===== config.mk =====
export PLATFORM = asap7
export DESIGN_NAME = bcd_answer_entry_flat
export DESIGN_NICKNAME = d
export VERILOG_FILES = /design/src/rtl/ell201_pkg.sv /design/src/rtl/bcd_answer_entry_if.sv /design/src/rtl/bcd_answer_entry_btn_debounce.sv /design/src/rtl/bcd_answer_entry.sv /design/src/flat_wrapper.sv
export SDC_FILE = /design/constraint.sdc
export NUM_CORES = 1
export LEC_CHECK = 0
export ABC_CLOCK_PERIOD_IN_PS = 260
export BUFFER_PORTS_ARGS = -buffer_cell BUFx2_ASAP7_75t_R
export CAP_MARGIN = 30
export CORE_ASPECT_RATIO = 2
export CORE_MARGIN = 0.5
export CORE_UTILIZATION = 50
export CORNER = BC
export DETAILED_ROUTE_END_ITERATION = 7
export PLACE_DENSITY_LB_ADDON = 0.3
export SYNTH_ARGS = -nofsm -noshare
export SYNTH_HDL_FRONTEND = slang
export SYNTH_SLANG_ARGS = --single-unit

===== constraint.sdc =====
# times in ps, capacitances in fF
create_clock -name clk -period 260 [get_ports clk]
set_clock_uncertainty 10 [all_clocks]
set_input_delay 26 -clock clk [delete_from_list [all_inputs] [get_ports clk]]
set_output_delay 26 -clock clk [all_outputs]
set_load 2 [all_outputs]

===== src/rtl/ell201_pkg.sv =====
// Shared types and helpers for the mental-math answer entry block.
// Holds the entry FSM state encoding, BCD/answer widths and the
// BCD-pair to binary conversion used when the units digit commits.
package ell201_pkg;

  typedef enum logic [1:0] {
    IDLE  = 2'd0,
    TENS  = 2'd1,
    UNITS = 2'd2,
    DONE  = 2'd3
  } entry_state_t;

  localparam int unsigned BCD_MAX  = 9;
  localparam int unsigned ANSWER_W = 7;
  localparam int unsigned DIGIT_W  = 4;

  // True when the switch value is a legal decimal digit.
  function automatic logic is_bcd(input logic [DIGIT_W-1:0] d);
    return (d <= DIGIT_W'(BCD_MAX));
  endfunction

  // tens*10 + units, with the multiply built from two shifts.
  // Both digits are <= 9, so the sum never exceeds 99 and fits ANSWER_W.
  function automatic logic [ANSWER_W-1:0] bcd_to_bin(
    input logic [DIGIT_W-1:0] tens,
    input logic [DIGIT_W-1:0] units
  );
    logic [ANSWER_W-1:0] t_ext;
    logic [ANSWER_W-1:0] u_ext;
    t_ext = {{(ANSWER_W-DIGIT_W){1'b0}}, tens};
    u_ext = {{(ANSWER_W-DIGIT_W){1'b0}}, units};
    return (t_ext << 3) + (t_ext << 1) + u_ext;
  endfunction

endpackage


===== src/rtl/bcd_answer_entry_if.sv =====
// Board-side bundle for the answer entry block: raw buttons, digit
// switches and arm level in, accepted digits / answer / status out.
// slave is the entry block's view, master is the driver's view.
interface bcd_answer_entry_if;
  import ell201_pkg::*;

  logic                arm;
  logic                enter_btn;
  logic                clear_btn;
  logic [DIGIT_W-1:0]  digit_sw;
  logic [DIGIT_W-1:0]  entry_tens;
  logic [DIGIT_W-1:0]  entry_units;
  logic [ANSWER_W-1:0] answer;
  logic                answer_valid;
  logic                digit_err;
  logic                entry_timeout;

  modport slave (
    input  arm, enter_btn, clear_btn, digit_sw,
    output entry_tens, entry_units, answer, answer_valid, digit_err, entry_timeout
  );

  modport master (
    output arm, enter_btn, clear_btn, digit_sw,
    input  entry_tens, entry_units, answer, answer_valid, digit_err, entry_timeout
  );

endinterface


===== src/rtl/bcd_answer_entry_btn_debounce.sv =====
// btn_debounce: two-flop synchronizer, stable-sample counter and
// rising-edge strobe for one raw push-button.
// A new level is accepted after DEBOUNCE_CYCLES consecutive synchronized
// samples that differ from the current level; the strobe is registered
// one cycle after the accepted level rises, so a press strobe is high in
// the cycle after edge k+2+DEBOUNCE_CYCLES when the raw input is first
// sampled high at edge k.
module btn_debounce #(
  parameter int unsigned DEBOUNCE_CYCLES = 4
) (
  input  logic clk,
  input  logic rst_n,
  input  logic btn_raw,
  output logic press
);

  localparam logic [3:0] CNT_LAST = 4'(DEBOUNCE_CYCLES - 1);

  logic       sync1_q, sync1_d;
  logic       sync2_q, sync2_d;
  logic       level_q, level_d;
  logic       level_prev_q, level_prev_d;
  logic       strobe_q, strobe_d;
  logic [3:0] cnt_q, cnt_d;

  // Next-state: synchronize, count stable disagreeing samples, detect rise.
  always_comb begin
    sync1_d      = btn_raw;
    sync2_d      = sync1_q;
    level_d      = level_q;
    cnt_d        = cnt_q;
    level_prev_d = level_q;
    strobe_d     = level_q & ~level_prev_q;
    if (sync2_q == level_q) begin
      cnt_d = 4'd0;
    end else if (cnt_q == CNT_LAST) begin
      level_d = sync2_q;
      cnt_d   = 4'd0;
    end else begin
      cnt_d = cnt_q + 4'd1;
    end
  end

  // Debouncer state registers with synchronous active-low reset.
  always_ff @(posedge clk) begin
    if (!rst_n) begin
      sync1_q      <= 1'b0;
      sync2_q      <= 1'b0;
      level_q      <= 1'b0;
      level_prev_q <= 1'b0;
      strobe_q     <= 1'b0;
      cnt_q        <= 4'd0;
    end else begin
      sync1_q      <= sync1_d;
      sync2_q      <= sync2_d;
      level_q      <= level_d;
      level_prev_q <= level_prev_d;
      strobe_q     <= strobe_d;
      cnt_q        <= cnt_d;
    end
  end

  assign press = strobe_q;

endmodule


===== src/rtl/bcd_answer_entry.sv =====
// bcd_answer_entry: collects a two-digit BCD answer (tens then units)
// from the digit switches and ENTER/CLEAR buttons, and presents it as a
// 7-bit binary value for the game controller's compare.
// Optional feature macro: ENTRY_TIMEOUT_EN -- when defined, a partial
// entry left idle for TIMEOUT_CYCLES cycles is discarded and entry
// restarts at the tens digit with a one-cycle entry_timeout pulse.
module bcd_answer_entry
  import ell201_pkg::*;
#(
  parameter int unsigned DEBOUNCE_CYCLES = 4,
  parameter int unsigned TIMEOUT_CYCLES  = 64
) (
  input  logic                clk,
  input  logic                rst_n,
  bcd_answer_entry_if.slave   bus
);

  logic enter_press;
  logic clear_press;

  btn_debounce #(.DEBOUNCE_CYCLES(DEBOUNCE_CYCLES)) u_enter_db (
    .clk     (clk),
    .rst_n   (rst_n),
    .btn_raw (bus.enter_btn),
    .press   (enter_press)
  );

  btn_debounce #(.DEBOUNCE_CYCLES(DEBOUNCE_CYCLES)) u_clear_db (
    .clk     (clk),
    .rst_n   (rst_n),
    .btn_raw (bus.clear_btn),
    .press   (clear_press)
  );

  entry_state_t        state_q, state_d;
  logic [DIGIT_W-1:0]  tens_q, tens_d;
  logic [DIGIT_W-1:0]  units_q, units_d;
  logic [ANSWER_W-1:0] answer_q, answer_d;
  logic                valid_q, valid_d;
  logic                err_q, err_d;
  logic                tmo_q, tmo_d;

`ifdef ENTRY_TIMEOUT_EN
  localparam int unsigned IDLE_W = $clog2(TIMEOUT_CYCLES + 1);
  localparam logic [IDLE_W-1:0] IDLE_LIMIT = IDLE_W'(TIMEOUT_CYCLES);
  logic [IDLE_W-1:0] idle_cnt_q, idle_cnt_d;
`endif

  // Entry FSM: arm drop beats CLEAR, CLEAR beats ENTER, DONE is frozen.
  always_comb begin
    state_d  = state_q;
    tens_d   = tens_q;
    units_d  = units_q;
    answer_d = answer_q;
    err_d    = err_q;
    valid_d  = 1'b0;
    tmo_d    = 1'b0;
`ifdef ENTRY_TIMEOUT_EN
    idle_cnt_d = '0;
`endif
    case (state_q)
      IDLE: begin
        tens_d   = '0;
        units_d  = '0;
        answer_d = '0;
        err_d    = 1'b0;
        if (bus.arm) begin
          state_d = TENS;
        end else begin
          state_d = IDLE;
        end
      end
      TENS, UNITS: begin
        if (!bus.arm) begin
          state_d  = IDLE;
          tens_d   = '0;
          units_d  = '0;
          answer_d = '0;
          err_d    = 1'b0;
        end else if (clear_press) begin
          state_d = TENS;
          tens_d  = '0;
          units_d = '0;
          err_d   = 1'b0;
        end else if (enter_press) begin
          if (is_bcd(bus.digit_sw)) begin
            err_d = 1'b0;
            if (state_q == TENS) begin
              tens_d  = bus.digit_sw;
              state_d = UNITS;
            end else begin
              units_d  = bus.digit_sw;
              answer_d = bcd_to_bin(tens_q, bus.digit_sw);
              valid_d  = 1'b1;
              state_d  = DONE;
            end
          end else begin
            err_d = 1'b1;
          end
        end else begin
`ifdef ENTRY_TIMEOUT_EN
          if ((idle_cnt_q + 1'b1) == IDLE_LIMIT) begin
            tens_d     = '0;
            units_d    = '0;
            state_d    = TENS;
            tmo_d      = 1'b1;
            idle_cnt_d = '0;
          end else begin
            idle_cnt_d = idle_cnt_q + 1'b1;
          end
`else
          state_d = state_q;
`endif
        end
      end
      DONE: begin
        if (!bus.arm) begin
          state_d  = IDLE;
          tens_d   = '0;
          units_d  = '0;
          answer_d = '0;
          err_d    = 1'b0;
        end else begin
          state_d = DONE;
        end
      end
      default: begin
        state_d  = IDLE;
        tens_d   = '0;
        units_d  = '0;
        answer_d = '0;
        err_d    = 1'b0;
      end
    endcase
  end

  // FSM state and registered outputs, synchronous active-low reset.
  always_ff @(posedge clk) begin
    if (!rst_n) begin
      state_q  <= IDLE;
      tens_q   <= '0;
      units_q  <= '0;
      answer_q <= '0;
      valid_q  <= 1'b0;
      err_q    <= 1'b0;
      tmo_q    <= 1'b0;
    end else begin
      state_q  <= state_d;
      tens_q   <= tens_d;
      units_q  <= units_d;
      answer_q <= answer_d;
      valid_q  <= valid_d;
      err_q    <= err_d;
      tmo_q    <= tmo_d;
    end
  end

`ifdef ENTRY_TIMEOUT_EN
  // Idle counter register for abandoned partial entries.
  always_ff @(posedge clk) begin
    if (!rst_n) begin
      idle_cnt_q <= '0;
    end else begin
      idle_cnt_q <= idle_cnt_d;
    end
  end
`endif

  assign bus.entry_tens    = tens_q;
  assign bus.entry_units   = units_q;
  assign bus.answer        = answer_q;
  assign bus.answer_valid  = valid_q;
  assign bus.digit_err     = err_q;
  assign bus.entry_timeout = tmo_q;

endmodule


===== src/flat_wrapper.sv =====
// flat-port wrapper written by rule: the top's interface ports become plain ports
module bcd_answer_entry_flat import ell201_pkg::*;
#(
  parameter int unsigned DEBOUNCE_CYCLES = 4,
  parameter int unsigned TIMEOUT_CYCLES  = 64
)
  (clk, rst_n, bus_arm, bus_enter_btn, bus_clear_btn, bus_digit_sw, bus_entry_tens, bus_entry_units, bus_answer, bus_answer_valid, bus_digit_err, bus_entry_timeout);
  bcd_answer_entry_if bus_i ();
  input  logic clk;
  input  logic rst_n;
  input wire logic [$bits(bus_i.arm)-1:0] bus_arm;
  input wire logic [$bits(bus_i.enter_btn)-1:0] bus_enter_btn;
  input wire logic [$bits(bus_i.clear_btn)-1:0] bus_clear_btn;
  input wire logic [$bits(bus_i.digit_sw)-1:0] bus_digit_sw;
  output wire logic [$bits(bus_i.entry_tens)-1:0] bus_entry_tens;
  output wire logic [$bits(bus_i.entry_units)-1:0] bus_entry_units;
  output wire logic [$bits(bus_i.answer)-1:0] bus_answer;
  output wire logic [$bits(bus_i.answer_valid)-1:0] bus_answer_valid;
  output wire logic [$bits(bus_i.digit_err)-1:0] bus_digit_err;
  output wire logic [$bits(bus_i.entry_timeout)-1:0] bus_entry_timeout;
  assign bus_i.arm = bus_arm;
  assign bus_i.enter_btn = bus_enter_btn;
  assign bus_i.clear_btn = bus_clear_btn;
  assign bus_i.digit_sw = bus_digit_sw;
  assign bus_entry_tens = bus_i.entry_tens;
  assign bus_entry_units = bus_i.entry_units;
  assign bus_answer = bus_i.answer;
  assign bus_answer_valid = bus_i.answer_valid;
  assign bus_digit_err = bus_i.digit_err;
  assign bus_entry_timeout = bus_i.entry_timeout;
  bcd_answer_entry #(.DEBOUNCE_CYCLES(DEBOUNCE_CYCLES), .TIMEOUT_CYCLES(TIMEOUT_CYCLES)) u_core (.clk(clk), .rst_n(rst_n), .bus(bus_i));
endmodule

==> results of run 1 <==
stage by stage:
stage	total power [mW]	setup WS (ps)
after floorplan	0.245	48.4
after global placement	0.247	16.3
after detailed placement	0.247	11.4
after CTS	0.354	14.8
after global routing	0.362	8.52
final	0.352	14.0
flip-flops by register name (all words and copies together), names as in the netlist, 2 cells and up:
signal                   count
u_core.bus.answer            7
u_core.bus.entry_tens        4
u_core.bus.entry_units       4
u_core.state_q               2
u_core.u_clear_db.cnt_q      4
u_core.u_enter_db.cnt_q      4
cells by family (layout without fill, tap and decap cells):
logic type,after synthesis,after routing,share of synthesized area
other cells,1,1,0.00162
compound gates,51,51,0.234
simple gates,56,56,0.191
buf+inv,44,74,0.0955
xor+xnor,12,12,0.0712
flops,37,37,0.399
fa+ha+maj,1,1,0.00755
placed cells by master (no fill, tap or decap), types with 6 or more instances in the layout:
| cell | synthesis | final |
|---|---|---|
| BUFx2 | 8 | 39 |
| DFFHQNx1 | 37 | 37 |
| INVx1 | 30 | 30 |
| AND2x2 | 19 | 19 |
| AO32x1 | 12 | 12 |
| AND3x1 | 11 | 11 |
| OA21x2 | 10 | 10 |
| OA211x2 | 7 | 7 |
| XOR2x2 | 6 | 6 |
| AND4x1 | 6 | 6 |
| XNOR2x2 | 6 | 6 |
repair_timing:
| action | 4_1_cts | 5_1_grt |
|---|---|---|
| hold buffers | 8 | 0 |
| resized for setup | 0 | 0 |
| hold endpoints to repair | 10 | 0 |
worst min-delay path, stage by stage:
cell	delay, ps
BUFx2	10
BUFx2	14
AO32x1	14
worst max-delay path by stage:
| stage | start | cells past startpoint | slack [ps] | to |
|---|---|---|---|---|
| final | u_core.bus.entry_tens[2] | 6 | 14 | u_core.bus.answer[6] |
| after global routing | u_core.bus.entry_tens[2] | 6 | 9 | u_core.bus.answer[6] |
| after CTS | u_core.bus.entry_tens[2] | 6 | 15 | u_core.bus.answer[6] |
| after detailed placement | u_core.bus.entry_tens[2] | 6 | 11 | u_core.bus.answer[6] |
| after global placement | u_core.bus.entry_tens[2] | 6 | 16 | u_core.bus.answer[6] |
| after floorplan | u_core.bus.entry_tens[2] | 6 | 48 | u_core.bus.answer[6] |
metal layers:
metal	up-vias	share of wire	global-route usage	wire, µm
M7	-	0	0	0
M6	0	0	0	0
M5	0	0.020	0.0223	8
M4	15	0.080	0.0242	32
M3	94	0.52	0.158	210
M2	979	0.37	0.172	150
M1	746	-	-	-
layout make-up:
cell class / instances / area (µm²) / area share
well taps: 76 / 2.22 / 0.0709
repair buffers: 34 / 2.49 / 0.0798
inverters: 32 / 1.47 / 0.0471
clock buffers: 6 / 0.437 / 0.0140
flip-flops and latches: 37 / 10.8 / 0.345
tie cells: 1 / 0.0437 / 0.00140
clock inverters: 2 / 0.175 / 0.00560
multi-input cells: 120 / 13.6 / 0.436
where the power goes:
part	total, mW	internal, mW	leakage (nW)	switching (mW)
Clock	0.111	0.0364	0.391	0.0744
Combinational	0.0252	0.0116	12.9	0.0136
Sequential	0.216	0.214	6.08	0.00160
==> impl_metrics.env, run 1 <==
export IMPL_status="finished clean"
export IMPL_routed_wl_um=402
export IMPL_drt_iter0_markers=40
export IMPL_synth_area_um2=27.0
export IMPL_ys_flop_type="DFFHQNx1"
export IMPL_overflow=0
export IMPL_routabilityCongestion=0.519
export IMPL_hold_worst_slack_ps=3.00
export IMPL_routedWlPerCell_um=1.31
export IMPL_post_cts_setup_buffers=0
export IMPL_path_buf_inv=1
export IMPL_cp_top_family="adder cells"
export IMPL_antenna_left=0
export IMPL_num_antenna_cells=0
export IMPL_cts_sinks=37
export IMPL_dpl_cell_area_um2=30.0
export IMPL_cp_cell_sequence="FAx1 > BUFx3 > AND3x1 > AO32x1 > OA21x2 > AO33x2"
export IMPL_stdcell_area_um2=31.2
export IMPL_yosysMostFrequentCell="DFFHQNx1"
export IMPL_arrival_ps=274
export IMPL_ys_seq_area_frac=0.399
export IMPL_clkLatencyLatePin_ps=39
export IMPL_syn_to_final_growth_pct=15.6
export IMPL_cts_root_buf="BUFx2"
export IMPL_end_kind="flip-flop"
export IMPL_fin_nets=241
export IMPL_core_area_um2=52.6
export IMPL_die_w_um=6.20
export IMPL_reg2reg_slack_ps=14
export IMPL_ys_ff_latch=37
export IMPL_cts_reportedPaths_clkPinSlew_ps=25
export IMPL_dieArea_um2=70.7
export IMPL_dp_cells=292
export IMPL_synthTopCellsByArea="DFFHQNx1, AND2x2, AO32x1, INVx1, OA21x2"
export IMPL_synthesis_nets=212
export IMPL_holdPathEnd="u_core.bus.entry_units[3]"
export IMPL_drtPass1Iterations=3
export IMPL_via_per_inst=5.95
export IMPL_io_buffers=25
export IMPL_hp_start="bus_digit_sw[3]"
export IMPL_h_tree_depth=2
export IMPL_vias=1834
export IMPL_max_freq_mhz=4060
export IMPL_period_needed_ps=246
export IMPL_cap_violations=0
export IMPL_async_flop_share=0
export IMPL_yosysWarnings=1
export IMPL_cts_buffers=5
export IMPL_hold_class="input port to flip-flop"
export IMPL_tns_ps=0
export IMPL_crit_type="flip-flop to flip-flop"
export IMPL_vdd_ir_drop_max_mv=6.22
export IMPL_drive_gt1_frac=0.453
export IMPL_fin_cells=308
export IMPL_io_pins=27
export IMPL_ys_top_cells_by_count="DFFHQNx1, INVx1, AND2x2, AO32x1, AND3x1"
export IMPL_grt_use_total=0.0773
export IMPL_p_leak_nw=19.3
export IMPL_finalSetupViolations=0
export IMPL_synth_cells=202
export IMPL_drv_slew=0
export IMPL_crit_path_start_kind="flip-flop"
export IMPL_rsz0062_at_grt="false"
export IMPL_synth_top_area_frac=0.399
export IMPL_hpwl_um=308
export IMPL_worst_path_max_delay_cell="FAx1"
export IMPL_r2r_start="u_core.bus.entry_tens[2]"
export IMPL_cts_buffer_depth=2
export IMPL_grt_max_degree=28
export IMPL_worstMarginPinSlew_ps=101
export IMPL_fp_dieH_um=11.4
export IMPL_rr_worst_depth=6
export IMPL_final_core_util=0.594
export IMPL_max_slew_margin=0.685
export IMPL_nFillCells=302
export IMPL_syn_area_per_cell_um2=0.134
export IMPL_hold_viol=0
export IMPL_synth_distinct_cells=35
export IMPL_whs_path_depth=3
export IMPL_grt_pass1_wl_um=693
export IMPL_drc=0
export IMPL_initial_utilization=0.514
export IMPL_cpPeakStageDelay_ps=81
export IMPL_row_count=38
export IMPL_yosys_area_top_type="DFFHQNx1"
export IMPL_required_ps=288
export IMPL_powerDensity_nw_per_um2=11300
export IMPL_cts_tree="done"
export IMPL_fin_crit_sh=0.946
export IMPL_crit_path_max_fanout=9
export IMPL_reg2reg_to="u_core.bus.answer[6]"
export IMPL_grt_pass1_vias=1752
Power figures use the tool's default switching activity.
==> inputs of run 2 (changes only) <==
Settings changed: CORE_MARGIN 0.5 to 1.
==> run 2 against run 1 <==
Setup slack worse by 0.26 ps. Clock-buffer cell count unchanged. Register-to-register slack hardly changed. Global-route usage down 1.4 points. Wire length is 7.5% higher. Critical path depth unchanged. Worst hold slack worse by 1.5 ps. Design area up 0.61%. Core utilization up 0.36 points. Sequential cell count did not move. Sequential share of layout area shrank 0.21 points. Via count decreased by 1.4%. Largest cell class unchanged.
==> impl_metrics.env, run 2 (same netlist as run 1, synthesis figures left out) <==
export IMPL_worstMarginPinSlew_ps=106
export IMPL_cts_root_buf="BUFx2"
export IMPL_swShare=0.252
export IMPL_p_seq_frac=0.567
export IMPL_core_area_um2=52.6
export IMPL_hold_class="input port to flip-flop"
export IMPL_powerDensity_nw_per_um2=12100
export IMPL_required_ps=290
export IMPL_syn_to_final_growth_pct=16.3
export IMPL_row_count=38
export IMPL_grt_max_degree=28
export IMPL_m4_length_um=35
export IMPL_drc=0
export IMPL_pwr_share_comb=0.067
export IMPL_via_per_inst=5.87
export IMPL_final_cell_mix="BUFx2, DFFHQNx1, INVx1"
export IMPL_final_core_util=0.597
export IMPL_rsz0062_at_grt="false"
export IMPL_io_buffers=25
export IMPL_hold_viol=0
export IMPL_num_antenna_cells=0
export IMPL_cp_cell_sequence="FAx1 > BUFx3 > AND3x1 > AO32x1 > OA21x2 > AO33x2"
export IMPL_cts_buffer_depth=2
export IMPL_hold_worst_slack_ps=1.53
export IMPL_h_tree_depth=2
export IMPL_grt_use_total=0.0637
export IMPL_max_slew_margin=0.670
export IMPL_rr_worst_depth=6
export IMPL_vias=1808
export IMPL_drt_iter0_markers=41
export IMPL_p_clk_frac=0.366
export IMPL_fin_crit_sh=0.947
export IMPL_reg2reg_to="u_core.bus.answer[6]"
export IMPL_cts_buffers=5
export IMPL_hpwl_um=324
export IMPL_crit_path_max_fanout=9
export IMPL_holdPathEnd="u_core.bus.entry_tens[3]"
export IMPL_cp_top_family="adder cells"
export IMPL_clkLatencyLatePin_ps=40
export IMPL_p_switching_mw=0.0959
export IMPL_dieArea_um2=89.3
export IMPL_route_m3_wl_um=223
export IMPL_largest_reg_flops=7
export IMPL_routed_wl_um=432
export IMPL_whs_path_depth=3
export IMPL_vdd_ir_drop_max_mv=7.23
export IMPL_worst_path_max_delay_cell="FAx1"
export IMPL_p_leak_nw=19.6
export IMPL_crit_path_start_kind="flip-flop"
export IMPL_fin_nets=241
export IMPL_period_needed_ps=246
export IMPL_end_kind="flip-flop"
export IMPL_hp_start="bus_digit_sw[3]"
export IMPL_p_int_mw=0.285
export IMPL_finalSetupViolations=0
export IMPL_crit_type="flip-flop to flip-flop"
export IMPL_status="finished clean"
export IMPL_initial_utilization=0.514
export IMPL_cpPeakStageDelay_ps=80
export IMPL_cts_reportedPaths_clkPinSlew_ps=28
export IMPL_max_freq_mhz=4060
export IMPL_r2r_start="u_core.bus.entry_tens[0]"
export IMPL_reg2reg_slack_ps=14
export IMPL_grt_pass1_wl_um=739
export IMPL_routedWlPerCell_um=1.40
export IMPL_drtPass1Iterations=3
export IMPL_tns_ps=0
export IMPL_drive_gt1_frac=0.453
export IMPL_cts_sinks=37
export IMPL_cts_resized=0
export IMPL_post_cts_setup_buffers=0
export IMPL_routabilityCongestion=0.522
export IMPL_cap_violations=0
export IMPL_m2_length_um=158
export IMPL_arrival_ps=276
export IMPL_io_pins=27
export IMPL_grt_pass1_vias=1732
export IMPL_overflow=0
export IMPL_final_common_cell="BUFx2"
export IMPL_die_w_um=7.20
export IMPL_cts_tree="done"
export IMPL_antenna_left=0
export IMPL_path_buf_inv=1
export IMPL_drv_slew=0
export IMPL_fp_dieH_um=12.4
## run 2: worst register-to-register path, stage by stage, from the launching register on
cell and delay (ps):
DFFHQNx1 49, FAx1 80, BUFx3 26, AND3x1 15
AO32x1 23, OA21x2 17, AO33x2 27
## run 2: stage by stage
stage          power, mW  cell area, µm²  instances  worst slack, ps
2_1_floorplan      0.245            27.0        202             48.4
3_3_place_gp       0.247            30.0        292             16.3
3_5_place_dp       0.247            30.0        292             9.10
4_1_cts            0.383            31.4        308             11.7
5_1_grt            0.390            31.4        308             2.74
6_report           0.381            31.4        308             13.7
## run 2: what timing repair did
| item | 4_1_cts | 5_1_grt |
|---|---|---|
| hold buffers | 8 | 0 |
| hold endpoints to repair | 10 | 0 |
| endpoints found under the setup margin | 0 | 1 |
## run 2: final cells by class
cell class,instances,area (µm²)
Fill cell,296,21.2
Multi-Input combinational cell,120,13.6
Sequential cell,37,10.8
Timing Repair Buffer,34,2.49
Tap cell,76,2.22
Inverter,32,1.47
Clock buffer,6,0.598
Clock inverter,2,0.204
Tie cell,1,0.0437
## run 2: power groups by stage
stage,Combinational [mW],Clock (mW),Sequential (mW)
after CTS,0.0253,0.141,0.216
after global routing,0.0268,0.147,0.216
after global placement,0.0225,0,0.225
after detailed placement,0.0227,0,0.225
final,0.0254,0.139,0.216
after floorplan,0.0201,0,0.224
## run 2: how the worst max path moves through the flow
stage / startpoint / endpoint / slack (ps) / cells after the start
2_1_floorplan: u_core.bus.entry_tens[2] / u_core.bus.answer[6] / 48 / 6
3_3_place_gp: u_core.bus.entry_tens[2] / u_core.bus.answer[6] / 16 / 6
3_5_place_dp: u_core.bus.entry_tens[2] / u_core.bus.answer[6] / 9 / 6
4_1_cts: u_core.bus.entry_tens[2] / u_core.bus.answer[6] / 12 / 6
5_1_grt: u_core.bus.entry_tens[0] / u_core.bus.answer[6] / 3 / 6
6_report: u_core.bus.entry_tens[0] / u_core.bus.answer[6] / 14 / 6
## run 2: routing by layer
layer  share of wire  GRT usage  up-vias
M3              0.52      0.131       80
M6                 0          0        0
M2              0.37      0.131      966
M7                 0          0        -
M4             0.081     0.0252       16
M1                 -          -      746
M5             0.035     0.0240        0
==> inputs of run 3 (changes only) <==
Settings changed: RECOVER_POWER set to 100.
==> run 3 against run 2 <==
Global-route usage did not move. Setup slack improved by 1.4 ps. Combinational power barely moved. Sequential cell count did not move. Largest power group unchanged. Highest routed layer unchanged.
==> impl_metrics.env, run 3 (same netlist as run 1, synthesis figures left out) <==
export IMPL_powerDensity_nw_per_um2=12100
export IMPL_clkLatencyLatePin_ps=40
export IMPL_via_per_inst=5.87
export IMPL_cts_reportedPaths_clkPinSlew_ps=28
export IMPL_grt_pass1_wl_um=739
export IMPL_cap_violations=0
export IMPL_drc=0
export IMPL_crit_type="flip-flop to flip-flop"
export IMPL_fp_dieH_um=12.4
export IMPL_crit_path_max_fanout=9
export IMPL_cts_tree="done"
export IMPL_cts_resized=0
export IMPL_rsz0062_at_grt="false"
export IMPL_post_cts_setup_buffers=0
export IMPL_tns_ps=0
export IMPL_h_tree_depth=2
export IMPL_vias=1809
export IMPL_dieArea_um2=89.3
export IMPL_die_w_um=7.20
export IMPL_status="finished clean"
export IMPL_grt_max_degree=28
export IMPL_drv_slew=0
export IMPL_initial_utilization=0.514
export IMPL_hold_worst_slack_ps=1.53
export IMPL_routed_wl_um=430
export IMPL_drive_gt1_frac=0.444
export IMPL_grt_use_total=0.0637
export IMPL_arrival_ps=274
export IMPL_fin_cells=308
export IMPL_cts_buffer_depth=2
export IMPL_drt_iter0_markers=52
export IMPL_routabilityCongestion=0.522
export IMPL_hpwl_um=324
export IMPL_cts_buffers=5
export IMPL_io_buffers=25
export IMPL_final_cell_mix="BUFx2, DFFHQNx1, INVx1"
export IMPL_max_slew_margin=0.671
export IMPL_p_leak_nw=19.5
export IMPL_hold_class="input port to flip-flop"
export IMPL_finalSetupViolations=0
export IMPL_row_count=38
export IMPL_hold_viol=0
export IMPL_worstMarginPinSlew_ps=105
export IMPL_grt_pass1_vias=1732
export IMPL_dp_cells=292
export IMPL_routedWlPerCell_um=1.40
export IMPL_period_needed_ps=245
export IMPL_cts_sinks=37
export IMPL_fin_nets=241
export IMPL_fin_ws_ps=15.1
export IMPL_final_common_cell="BUFx2"
export IMPL_syn_to_final_growth_pct=16.0
export IMPL_max_freq_mhz=4080
export IMPL_largest_reg_flops=7
export IMPL_place_ws_ps=9.10
export IMPL_num_antenna_cells=0
export IMPL_fin_crit_sh=0.942
export IMPL_overflow=0
export IMPL_core_area_um2=52.6
export IMPL_end_kind="flip-flop"
export IMPL_nFillCells=298
export IMPL_antenna_left=0
export IMPL_power_mw=0.381
export IMPL_cts_root_buf="BUFx2"
export IMPL_crit_path_start_kind="flip-flop"
export IMPL_io_pins=27
export IMPL_vdd_ir_drop_max_mv=7.23
export IMPL_drtPass1Iterations=3
export IMPL_required_ps=290
[run 3: layout make-up]
cell class                 count  area [µm²]  area share
multi-input combinational    120        13.6       0.432
sequential                    37        10.8       0.344
timing repair buffer          34        2.49      0.0795
tap                           76        2.22      0.0707
inverter                      32        1.46      0.0465
clock buffer                   6       0.598      0.0191
clock inverter                 2       0.204     0.00651
tie                            1      0.0437     0.00139
[run 3: metrics by stage]
stage	utilization	area, µm²
global placement	0.571	30.0
CTS	0.597	31.4
global route	0.596	31.4
floorplan	-	27.0
detailed placement	0.571	30.0
finish	0.596	31.4
[run 3: timing repair]
item	4_1_cts	5_1_grt
hold buffers	8	0
endpoints found under the hold margin	10	0
endpoints found under the setup margin	0	1
[run 3: power breakdown]
part	internal, mW	switching (mW)	total, mW
Clock	0.0589	0.0805	0.139
Sequential	0.214	0.00158	0.216
Combinational	0.0116	0.0136	0.0252
[run 3: worst max-delay path, cell delays in order, from the launching register on]
cell and delay, ps:
DFFHQNx1 48, FAx1 80, BUFx3 25, AND3x1 14, AO32x1 23, OA21x2 17, AO33x2 27
[run 3: final timing paths]
check | startpoint | endpoint | slack, ps | depth (start not counted)
min reg2reg | u_core.u_enter_db.level_prev_q | u_core.u_enter_db.press | 21 | 1
max reg2reg | u_core.bus.entry_tens[2] | u_core.bus.answer[6] | 15 | 6
min | bus_digit_sw[3] | u_core.bus.entry_tens[3] | 2 | 3
max | u_core.bus.entry_tens[2] | u_core.bus.answer[6] | 15 | 6
[run 3: layer usage]
layer | up-vias | wire, µm | GRT usage
M1 | 746 | - | -
M2 | 964 | 157 | 0.131
M3 | 83 | 222 | 0.131
M4 | 16 | 35 | 0.0252
M5 | 0 | 15 | 0.0240
M6 | 0 | 0 | 0
M7 | - | 0 | 0
